<file path="src/rtl/mac_pe_if.sv">
// Operand/forward/result bundle for one systolic MAC processing element.
// slave = the PE's view; master = the driver/consumer's view.
interface mac_pe_if #(
  parameter int DATA_W = 16,
  parameter int ACC_W  = 32
);
  logic                     in_valid;
  logic                     in_ready;
  logic signed [DATA_W-1:0] a_in;
  logic signed [DATA_W-1:0] b_in;
  logic                     first_in;
  logic                     last_in;
  logic signed [DATA_W-1:0] a_out;
  logic signed [DATA_W-1:0] b_out;
  logic                     first_out;
  logic                     last_out;
  logic                     fwd_valid;
  logic signed [ACC_W-1:0]  res_data;
  logic                     res_sat;
  logic                     res_valid;
  logic                     res_ready;

  modport slave (
    input  in_valid, a_in, b_in, first_in, last_in, res_ready,
    output in_ready, a_out, b_out, first_out, last_out, fwd_valid,
           res_data, res_sat, res_valid
  );

  modport master (
    output in_valid, a_in, b_in, first_in, last_in, res_ready,
    input  in_ready, a_out, b_out, first_out, last_out, fwd_valid,
           res_data, res_sat, res_valid
  );
endinterface

</file>
<file path="src/rtl/mac_pe.sv">
// Two-stage signed multiply-accumulate PE with operand forwarding and a held result.
// Define MAC_PE_SAT_EN for a saturating accumulate with a sticky res_sat flag.
module mac_pe #(
  parameter int DATA_W = 16,
  parameter int ACC_W  = 32
) (
  input  logic   clk,
  input  logic   rst_n,
  mac_pe_if.slave bus
);
  logic                       adv;
  logic                       accept;
  logic signed [2*DATA_W-1:0] prod;
  logic                       s1_v;
  logic                       s1_first;
  logic                       s1_last;
  logic signed [ACC_W-1:0]    acc;
  logic signed [ACC_W-1:0]    p;
  logic signed [ACC_W-1:0]    base;
  logic signed [ACC_W-1:0]    sum;
  logic signed [ACC_W-1:0]    acc_next;
  logic                       sticky_next;

  // A held, unconsumed result freezes the whole PE.
  assign adv          = !bus.res_valid || bus.res_ready;
  assign accept       = bus.in_valid && adv;
  assign bus.in_ready = adv;

`ifdef MAC_PE_SAT_EN
  localparam logic signed [ACC_W-1:0] ACC_MAX = {1'b0, {(ACC_W-1){1'b1}}};
  localparam logic signed [ACC_W-1:0] ACC_MIN = {1'b1, {(ACC_W-1){1'b0}}};
  logic sticky;
  logic ovf;

  always_comb begin
    p           = prod;
    base        = s1_first ? '0 : acc;
    sum         = base + p;
    ovf         = (base[ACC_W-1] == p[ACC_W-1]) && (sum[ACC_W-1] != p[ACC_W-1]);
    acc_next    = sum;
    sticky_next = s1_first ? 1'b0 : sticky;
    if (ovf) begin
      acc_next    = p[ACC_W-1] ? ACC_MIN : ACC_MAX;
      sticky_next = 1'b1;
    end
  end

  always_ff @(posedge clk or negedge rst_n) begin
    if (!rst_n) begin
      sticky <= 1'b0;
    end else if (adv && s1_v) begin
      sticky <= sticky_next;
    end
  end
`else
  always_comb begin
    p           = prod;
    base        = s1_first ? '0 : acc;
    sum         = base + p;
    acc_next    = sum;
    sticky_next = 1'b0;
  end
`endif

  always_ff @(posedge clk or negedge rst_n) begin
    if (!rst_n) begin
      prod     <= '0;
      s1_v     <= 1'b0;
      s1_first <= 1'b0;
      s1_last  <= 1'b0;
    end else if (adv) begin
      s1_v <= accept;
      if (accept) begin
        prod     <= bus.a_in * bus.b_in;
        s1_first <= bus.first_in;
        s1_last  <= bus.last_in;
      end
    end
  end

  always_ff @(posedge clk or negedge rst_n) begin
    if (!rst_n) begin
      acc           <= '0;
      bus.res_data  <= '0;
      bus.res_sat   <= 1'b0;
      bus.res_valid <= 1'b0;
    end else begin
      if (adv && s1_v) begin
        acc <= acc_next;
      end
      if (adv && s1_v && s1_last) begin
        bus.res_data  <= acc_next;
        bus.res_sat   <= sticky_next;
        bus.res_valid <= 1'b1;
      end else if (bus.res_ready) begin
        bus.res_valid <= 1'b0;
      end
    end
  end

  always_ff @(posedge clk or negedge rst_n) begin
    if (!rst_n) begin
      bus.a_out     <= '0;
      bus.b_out     <= '0;
      bus.first_out <= 1'b0;
      bus.last_out  <= 1'b0;
      bus.fwd_valid <= 1'b0;
    end else begin
      bus.fwd_valid <= adv && accept;
      if (accept) begin
        bus.a_out     <= bus.a_in;
        bus.b_out     <= bus.b_in;
        bus.first_out <= bus.first_in;
        bus.last_out  <= bus.last_in;
      end
    end
  end
endmodule

</file>
<file path="src/flat_wrapper.sv">
// flat-port wrapper written by rule: the top's interface ports become plain ports
module mac_pe_flat 
#(
  parameter int DATA_W = 16,
  parameter int ACC_W  = 32
)
  (clk, rst_n, bus_in_valid, bus_a_in, bus_b_in, bus_first_in, bus_last_in, bus_res_ready, bus_in_ready, bus_a_out, bus_b_out, bus_first_out, bus_last_out, bus_fwd_valid, bus_res_data, bus_res_sat, bus_res_valid);
  mac_pe_if #(.DATA_W(DATA_W), .ACC_W(ACC_W)) bus_i ();
  input  logic clk;
  input  logic rst_n;
  input wire logic [$bits(bus_i.in_valid)-1:0] bus_in_valid;
  input wire logic [$bits(bus_i.a_in)-1:0] bus_a_in;
  input wire logic [$bits(bus_i.b_in)-1:0] bus_b_in;
  input wire logic [$bits(bus_i.first_in)-1:0] bus_first_in;
  input wire logic [$bits(bus_i.last_in)-1:0] bus_last_in;
  input wire logic [$bits(bus_i.res_ready)-1:0] bus_res_ready;
  output wire logic [$bits(bus_i.in_ready)-1:0] bus_in_ready;
  output wire logic [$bits(bus_i.a_out)-1:0] bus_a_out;
  output wire logic [$bits(bus_i.b_out)-1:0] bus_b_out;
  output wire logic [$bits(bus_i.first_out)-1:0] bus_first_out;
  output wire logic [$bits(bus_i.last_out)-1:0] bus_last_out;
  output wire logic [$bits(bus_i.fwd_valid)-1:0] bus_fwd_valid;
  output wire logic [$bits(bus_i.res_data)-1:0] bus_res_data;
  output wire logic [$bits(bus_i.res_sat)-1:0] bus_res_sat;
  output wire logic [$bits(bus_i.res_valid)-1:0] bus_res_valid;
  assign bus_i.in_valid = bus_in_valid;
  assign bus_i.a_in = bus_a_in;
  assign bus_i.b_in = bus_b_in;
  assign bus_i.first_in = bus_first_in;
  assign bus_i.last_in = bus_last_in;
  assign bus_i.res_ready = bus_res_ready;
  assign bus_in_ready = bus_i.in_ready;
  assign bus_a_out = bus_i.a_out;
  assign bus_b_out = bus_i.b_out;
  assign bus_first_out = bus_i.first_out;
  assign bus_last_out = bus_i.last_out;
  assign bus_fwd_valid = bus_i.fwd_valid;
  assign bus_res_data = bus_i.res_data;
  assign bus_res_sat = bus_i.res_sat;
  assign bus_res_valid = bus_i.res_valid;
  mac_pe #(.DATA_W(DATA_W), .ACC_W(ACC_W)) u_core (.clk(clk), .rst_n(rst_n), .bus(bus_i));
endmodule
</file>
<file path="config.mk">
export PLATFORM = ihp-sg13g2
export DESIGN_NAME = mac_pe_flat
export DESIGN_NICKNAME = d
export VERILOG_FILES = /design/src/rtl/mac_pe_if.sv /design/src/rtl/mac_pe.sv /design/src/flat_wrapper.sv
export SDC_FILE = /design/constraint.sdc
export NUM_CORES = 1
export LEC_CHECK = 0
export BUFFER_PORTS_ARGS = -buffer_cell sg13g2_buf_2
export CAP_MARGIN = 20
export CORE_ASPECT_RATIO = 2
export CORE_UTILIZATION = 40
export CTS_BUF_LIST = sg13g2_buf_4 sg13g2_buf_8 sg13g2_buf_16
export DETAILED_ROUTE_END_ITERATION = 6
export PLACE_DENSITY = 0.59
export SLEW_MARGIN = 15
export SYNTH_ARGS = -nofsm -noshare
export SYNTH_HDL_FRONTEND = slang
export SYNTH_SLANG_ARGS = --single-unit
</file>
<file path="constraint.sdc">
create_clock -name clk -period 5 [get_ports clk]
set_input_delay 1 -clock clk [delete_from_list [all_inputs] [get_ports clk]]
set_output_delay 1 -clock clk [all_outputs]
set_load 0.05 [all_outputs]
</file>
After elaboration in Yosys (flattened, before gate mapping)
Index checks and enable logic that the tools add are counted.
{"block": "classes", "mul": 1, "div": 0, "shifts": 0, "n_bitwise": 0, "order_cmp": 0, "reduce_logical": 8, "addsub": 1, "n_mux": 3, "eq_ne": 0}
{"op": "adder 32 bit", "n": 1}
{"op": "multiplier 16 x 16 -> 32 bit", "n": 1}
{"op": "two-way mux 32 bit", "n": 1}
{"op": "logical AND 1 bit", "n": 4}
{"op": "two-way mux 1 bit", "n": 2}
{"op": "AND reduction 2 bit", "n": 1}
{"op": "nonzero test 2 bit", "n": 1}
{"op": "zero test 1 bit", "n": 1}
{"op": "logical OR 1 bit", "n": 1}
{"block": "word_totals", "input_bits": 38, "word_cells": 25, "reg_bits": 135, "mem_bits_ro": 0, "ramBits": 0, "n_memories": 0, "output_inout_bits": 70, "latch_bits": 0}

Logic depth before layout (Yosys ltp)
Gate-level depths: netlist of run 1.
{"block": "logic_depth", "word_depth": 5, "depth_mapped": 35, "depth_no_buf": 25}

Worst setup path before layout of run 1
No wires, ideal clock.
{"block": "synth_path", "path_kind": "input port to flip-flop", "startpoint": "input port bus_b_in[4]", "endpoint": "register u_core.prod[31], in the netlist u_core.p[31]", "required_ns": 4.876, "path_slack_ns": 0.241, "setup_ns": 0.124, "t_arrival_ns": 4.635, "path_stages": 32, "n_path_buf": 7, "cell_sequence": "buf_16 -> nand2_2 -> xor2_1 -> xor2_1 -> xnor2_1 -> xor2_1 -> xnor2_1 -> buf_8 -> xnor2_1 -> xnor2_1 -> a221oi_1 -> nand2b_1 -> buf_8 -> a22oi_1 -> buf_8 -> a21o_2 -> a22oi_1 -> buf_4 -> a21o_2 -> a221oi_1 -> buf_4 -> a221oi_1 -> or2_1 -> buf_8 -> a21oi_2 -> nor3_2 -> o21ai_1 -> a21oi_2 -> o21ai_1 -> nand2_2 -> and3_1 -> or4_1"}
{"block": "synth_between", "elab_chain_cells": 1}
{"element": "start: declaration", "line": "flat_wrapper.sv:13", "source": "input wire logic [$bits(bus_i.b_in)-1:0] bus_b_in;"}
{"element": "multiplier 16 x 16 -> 32 bit", "line": "mac_pe.sv:74", "source": "prod <= bus.a_in * bus.b_in;"}
{"element": "end signal: assignment", "line": "mac_pe.sv:74"}
{"element": "end: declaration", "line": "mac_pe.sv:13", "source": "logic signed [2*DATA_W-1:0] prod;"}
No other way between the ends.
A chain may end at the register's enable or synchronous reset.

Worst setup path after layout of run 1
{"block": "layout_path", "startpoint": "input port bus_a_in[7]", "endpoint": "register u_core.prod[30], in the netlist u_core.p[30]"}
{"block": "layout_between", "elab_chain_cells": 1}
{"element": "start: declaration", "line": "flat_wrapper.sv:12", "source": "input wire logic [$bits(bus_i.a_in)-1:0] bus_a_in;"}
{"element": "multiplier 16 x 16 -> 32 bit", "line": "mac_pe.sv:74"}
No other way between the ends.

==> results of run 1 <==
[state kept, by name, indices dropped and copies added (netlist names)]
register              flops
u_core.bus.res_data      32
u_core.bus.b_out         16
u_core.acc               32
u_core.bus.fwd_valid      1
u_core.bus.a_out         16
u_core.bus.last_out       1
u_core.p                 32
u_core.bus.first_out      1
u_core.bus.res_valid      1
u_core.s1_v               1
[metrics by stage]
stage          hold slack, ns  power, mW
4_1_cts                0.2807      14.39
2_1_floorplan          0.2592      9.194
3_3_place_gp           0.2701      12.31
6_report               0.2756      14.38
3_5_place_dp           0.2746      12.40
5_1_grt                0.2912      15.65
[metal layers]
metal   routed length, um  GRT usage  up-vias  share of wire
Metal1                  -          -    11970              -
Metal2              52850     0.2839    10340           0.56
Metal3              32900     0.1258      893           0.35
Metal4               8366   0.006152        7          0.089
Metal5                 35          0        -        0.00037
[kinds of logic (layout without fill, tap and decap cells)]
kind of cell    count (synthesis)  in the layout  synth area share
simple gates                 1289           1289            0.2781
compound gates                787            787            0.2001
xor+xnor                      584            584            0.2183
buf+inv                       448            970            0.1154
flops                         133            133            0.1678
mux                            43             43           0.02023
other cells                     1              1         0.0001869
[cells in the mapped netlist (51+ instances only)]
library cell  number  share of area
nand2_1          526          0.098
o21ai_1          393          0.092
inv_1             88          0.012
a21o_1            75          0.025
dfrbpq_1         133           0.17
nor3_1            51          0.012
xnor2_1          425           0.16
nand4_1           60          0.017
xor2_1           159          0.059
buf_1            228          0.043
a21oi_1          202          0.047
buf_2             53          0.012
and2_1            84          0.020
a22oi_1           76          0.021
nand3_1           61          0.014
nor2b_1           61          0.014
nor2_1           221          0.041
nand2b_1          66          0.015
or2_1             60          0.014
[worst paths after layout]
kind / startpoint / endpoint / slack, ns / cells after the start
min reg2reg: u_core.bus.res_data[26] / u_core.bus.res_data[26] / 0.28 / 2
max reg2reg: u_core.p[0] / u_core.acc[31] / 0.99 / 25
max: bus_a_in[7] / u_core.p[30] / 0.20 / 30
min: u_core.bus.res_data[26] / u_core.bus.res_data[26] / 0.28 / 2
min in group asynchronous: rst_n / u_core.acc[5] / 1.08 / 2
max in group asynchronous: rst_n / u_core.bus.res_data[28] / 3.08 / 5
[repair_timing]
item | in CTS | in global routing
setup buffers | 0 | 42
gates resized for setup | 0 | 29
endpoints found under the setup margin | 0 | 6
[cell type report]
class,instances,area [um^2],area share
clock buffer,49,2223,0.05022
clock inverter,5,27.22,0.0006149
inverter,89,489.9,0.01107
multi-input combinational,2703,27890,0.6300
sequential,133,6516,0.1472
tie,1,7.258,0.0001640
timing repair buffer,827,7114,0.1607
[critical path: cells and delay by family]
kind	cells	cell delay (ns)
AO/OA/AOI/OAI	14	1.89
multiplexers	1	0.10
XOR/XNOR	4	0.62
AND/OR/NAND/NOR	6	0.72
buffers and inverters	5	0.63
[power by group through the flow]
| stage | registers [mW] | clock network, mW | logic [mW] |
|---|---|---|---|
| 2_1_floorplan | 2.46 | 0 | 6.73 |
| 3_3_place_gp | 2.36 | 0 | 9.94 |
| 3_5_place_dp | 2.37 | 0 | 10.0 |
| 4_1_cts | 2.36 | 1.96 | 10.1 |
| 5_1_grt | 2.40 | 2.02 | 11.2 |
| 6_report | 2.35 | 1.93 | 10.1 |
==> reports/qor.yml, run 1 <==
status: "finished with violations"
violations: "max-fanout violations"
tapCellCount: 0
n_antenna_cell: 0
p_seq_frac: 0.164
power_frac_comb: 0.702
cp_data_arrival_time_ns: 4.97
worst_slew_pin_slew_ns: 0.4872
fin_setup_tns_ns: 0
maxCapViolations: 0
max_freq_mhz: 208.5
drt-total-wl_um: 94150
coreArea_um2: 96400
worst_slack_ns: 0.2029
slowest_stage: "xnor2_1"
drt_iter0_markers: 1777
layout_commonest_cell: "buf_1"
fillers: 6257
stdcell_count: 3807
p_int_mw: 8.113
finalInstanceArea_um2: 44260
grt_pass1_vias: 21050
crit_required_ns: 5.18
h-tree-depth: 5
ys_types: 43
grt_first_pass_wirelength_um: 142600
drv_fanout: 1
num_vias: 23220
place_ws_ns: -0.1113
dpl.cell_count: 3711
power_frac_clock: 0.135
synth_fp_nets: 3323
die_w_um: 255.3
fin_crit_ns: 4.797
syn_avg_cell_area_um2: 11.82
path_common_cell: "o21ai_1"
power_density_nw_per_um2: 324.8
post-route-period-util: 0.9594
num_rows: 116
hold_buffers: 0
irDropWorstVdd_v: 0.04360
cts_buffers: 49
crit_path_end_kind: "flip-flop"
hold_violations: 0
antenna_left: 0
grt_overflow: 0
post_drt_wl_per_cell_um: 24.73
syn_area_um2: 38840
antenna_found_initial: 0
clockBufferDepth: 3
vias_per_cell: 6.098
sw_frac_of_total: 0.4354
clock-sinks: 133
die_height_um: 475.7
first_pass_iters: 5
synth_seq_area_share: 0.1678
grt_start_max_net_pins: 17
critPathLaunchType: "input port"
insertion_delay_ns: 0.31
port_buffers: 106
drv_slew: 0
finClkSkew_ns: 0.02030
drive_gt1_frac: 0.08905
p_sw_mw: 6.260
pin_count: 108
setup_viol: 0
max_slew_margin: 0.8057
synth_flop_cell: "dfrbpq_1"
synthCells: 3285
cts_tree: "built"
syn2layout_area_growth_pct: 13.96
drc: 0
ys_ff_latch: 133
die_area_um2: 121500
crit_fanout: 8
hp-class: "flip-flop to flip-flop"
p_leak_nw: 3449
dp_hpwl_um: 79740
crit_type: "input port to flip-flop"
cts.clk_slew.worst_paths_ns: 0.02
final_nets: 3842
grtUsageTotal: 0.09993
routabilityCongestion: 0.4873
start_util: 0.4029
cts_root_buf: "buf_16"
ys_warn_count: 1
fin_util: 0.4592
layout_common_cells: "buf_1, nand2_1, xnor2_1, o21ai_1, nor2_1"
placed_cell_area_um2: 41540
slowest_delay_ns: 0.21
Note: power is estimated with default switching activity, not from simulation.
==> inputs of run 2 (changes only) <==
ABC_AREA = 1   (was not set)
PLACE_DENSITY = 0.6   (was 0.59)
==> reports/qor.yml, run 2 <==
post-route-period-util: 0.9230  # -0.03640
num_vias: 16920  # -27%
fin_crit_ns: 4.615  # -0.1820 ns
grt_start_max_net_pins: 17  # unchanged
yosysMostFrequentCell: "nand2_1"
antenna_left: 0  # unchanged
clockBufferDepth: 3  # unchanged
syn_avg_cell_area_um2: 11.89  # +0.59%
critPathLaunchType: "input port"
crit_path_end_kind: "flip-flop"
clock-sinks: 133  # unchanged
crit_type: "input port to flip-flop"
drive_gt1_frac: 0.1003  # +0.01130
drc: 0  # unchanged
h-tree-depth: 5  # unchanged
drt-total-wl_um: 68430  # -27%
pin_count: 108  # unchanged
cts_tree: "built"
coreArea_um2: 79630  # -17%
wl_metal4_um: 5072  # -39%
die_height_um: 437.0  # -8.1%
hp-class: "flip-flop to flip-flop"
grt_pass1_vias: 15580  # -26%
synth.top_cell.area_share: 0.2016  # +0.03379
layout_commonest_cell: "nand2_1"
synthCells: 2718  # -17%
n_antenna_cell: 0  # unchanged
fin_util: 0.4339  # -0.02529
syn_area_um2: 32330  # -17%
maxCapViolations: 0  # unchanged
grtUsageTotal: 0.08790  # -0.01203
crit_fanout: 8  # unchanged
synth_flop_cell: "dfrbpq_1"
path_buf_inv: 2  # -3
hold_ws_ns: 0.2869  # +0.01130 ns
drt_iter0_markers: 1102  # -38%
cts_buffers: 49  # unchanged
start_util: 0.4059  # +0.003010
syn2layout_area_growth_pct: 6.887
synth_top_cell_by_area: "dfrbpq_1"
grt_first_pass_wirelength_um: 106000  # -26%
die_w_um: 236.0  # -7.6%
hold_violations: 0  # unchanged
slowest_stage: "nand3_1"
synth.area.top_cells: "dfrbpq_1, xnor2_1, nand2_1"
wl_metal3_um: 21000  # -36%
ys_types: 35  # -19%
first_pass_iters: 5  # unchanged
drv_slew: 0  # unchanged
layout_common_cells: "nand2_1, xnor2_1, inv_1, nor2_1, xor2_1"
grt_overflow: 0  # unchanged
die_area_um2: 103100  # -15%
cts.clk_slew.worst_paths_ns: 0.02  # about the same
yosys-top-cells-count: "nand2_1, xnor2_1, nor2_1"
crit_family: "simple AND/OR/NAND/NOR gates"
fin_setup_tns_ns: 0  # unchanged
tapCellCount: 0  # unchanged
port_buffers: 106  # unchanged
antenna_found_initial: 0  # unchanged
wl_metal2_um: 42360  # -20%
cts_root_buf: "buf_16"
num_rows: 105  # -9.5%
hold_buffers: 0  # unchanged
insertion_delay_ns: 0.30  # about the same
violations: "max-fanout violations"
finClkSkew_ns: 0.007530  # -0.01277 ns
worst_slew_pin_slew_ns: 0.4371  # -0.05009 ns
max_freq_mhz: 216.7  # +3.9%
vias_per_cell: 5.834  # -4.3%
max_slew_margin: 0.8257  # +0.01998
ys_warn_count: 1  # unchanged
cts_setup_buffers: 0  # unchanged
synth_fp_nets: 2756  # -17%
ys_ff_latch: 133  # unchanged
routabilityCongestion: 0.4822  # -1.0%
rsz0062_at_grt: "no"
slowest_delay_ns: 0.25  # +0.04 ns
status: "finished with violations"
path_common_cell: "nand2_2"
final_nets: 2935  # -24%
cp_data_arrival_time_ns: 4.79  # -0.18 ns
drv_fanout: 1  # unchanged
setup_viol: 0  # unchanged
synth_seq_area_share: 0.2016  # +0.03379
post_drt_wl_per_cell_um: 23.60  # -4.6%
crit_required_ns: 5.17  # about the same
postCtsResizedCells: 0  # unchanged
dp_hpwl_um: 58500  # -27%
## run 2: per-stage QoR
step / worst slack [ns] / area (um^2) / std cells
after floorplan: 0.9423 / 32330 / 2718
after global placement: 0.1898 / 32300 / 2846
after detailed placement: 0.1470 / 32300 / 2846
after CTS: 0.4595 / 34550 / 2900
after global routing: 0.05225 / 34550 / 2900
final: 0.3849 / 34550 / 2900
## run 2: worst min-delay path: cells and delay by family, from the launching register on
family,cells,cell delay [ns]
AOI/OAI and AO/OA,1,0.04
DFF,1,0.17
and+or+nand+nor,1,0.04
## run 2: cell type report
cell class	count	area, um^2
Fill cell	5124	45080
Multi-Input combinational cell	2193	22240
Sequential cell	133	6516
Clock buffer	49	2223
Timing Repair Buffer	250	2021
Inverter	269	1522
Clock inverter	5	27.22
Tie cell	1	7.258
## run 2: logic make-up (layout without fill, tap and decap cells)
group | after synthesis | in the layout | share of synthesized area
simple gates | 1205 | 1205 | 0.3044
xor+xnor | 540 | 540 | 0.2425
compound gates | 426 | 426 | 0.1286
buf+inv | 391 | 573 | 0.1104
flops | 133 | 133 | 0.2016
mux | 22 | 22 | 0.01235
other cells | 1 | 1 | 0.0002245
## run 2: routing by layer
metal   track usage  share of wire
Metal3      0.09700           0.31
Metal2       0.2672           0.62
Metal4     0.003791          0.074
Metal5            0       0.000015
## run 2: worst paths after layout
kind	startpoint	end	slack [ns]	cells after the start
max	bus_a_in[5]	u_core.p[31]	0.38	40
min	u_core.bus.res_data[13]	u_core.bus.res_data[13]	0.29	2
max reg2reg	u_core.bus.first_out	u_core.bus.res_data[31]	0.99	40
min reg2reg	u_core.bus.res_data[13]	u_core.bus.res_data[13]	0.29	2
max in group asynchronous	rst_n	u_core.bus.a_out[3]	3.05	5
min in group asynchronous	rst_n	u_core.bus.res_data[17]	0.97	1
Power of run 2 is not shown: default switching activity piles up to over one toggle a cycle in this logic, so the estimate is an artifact.
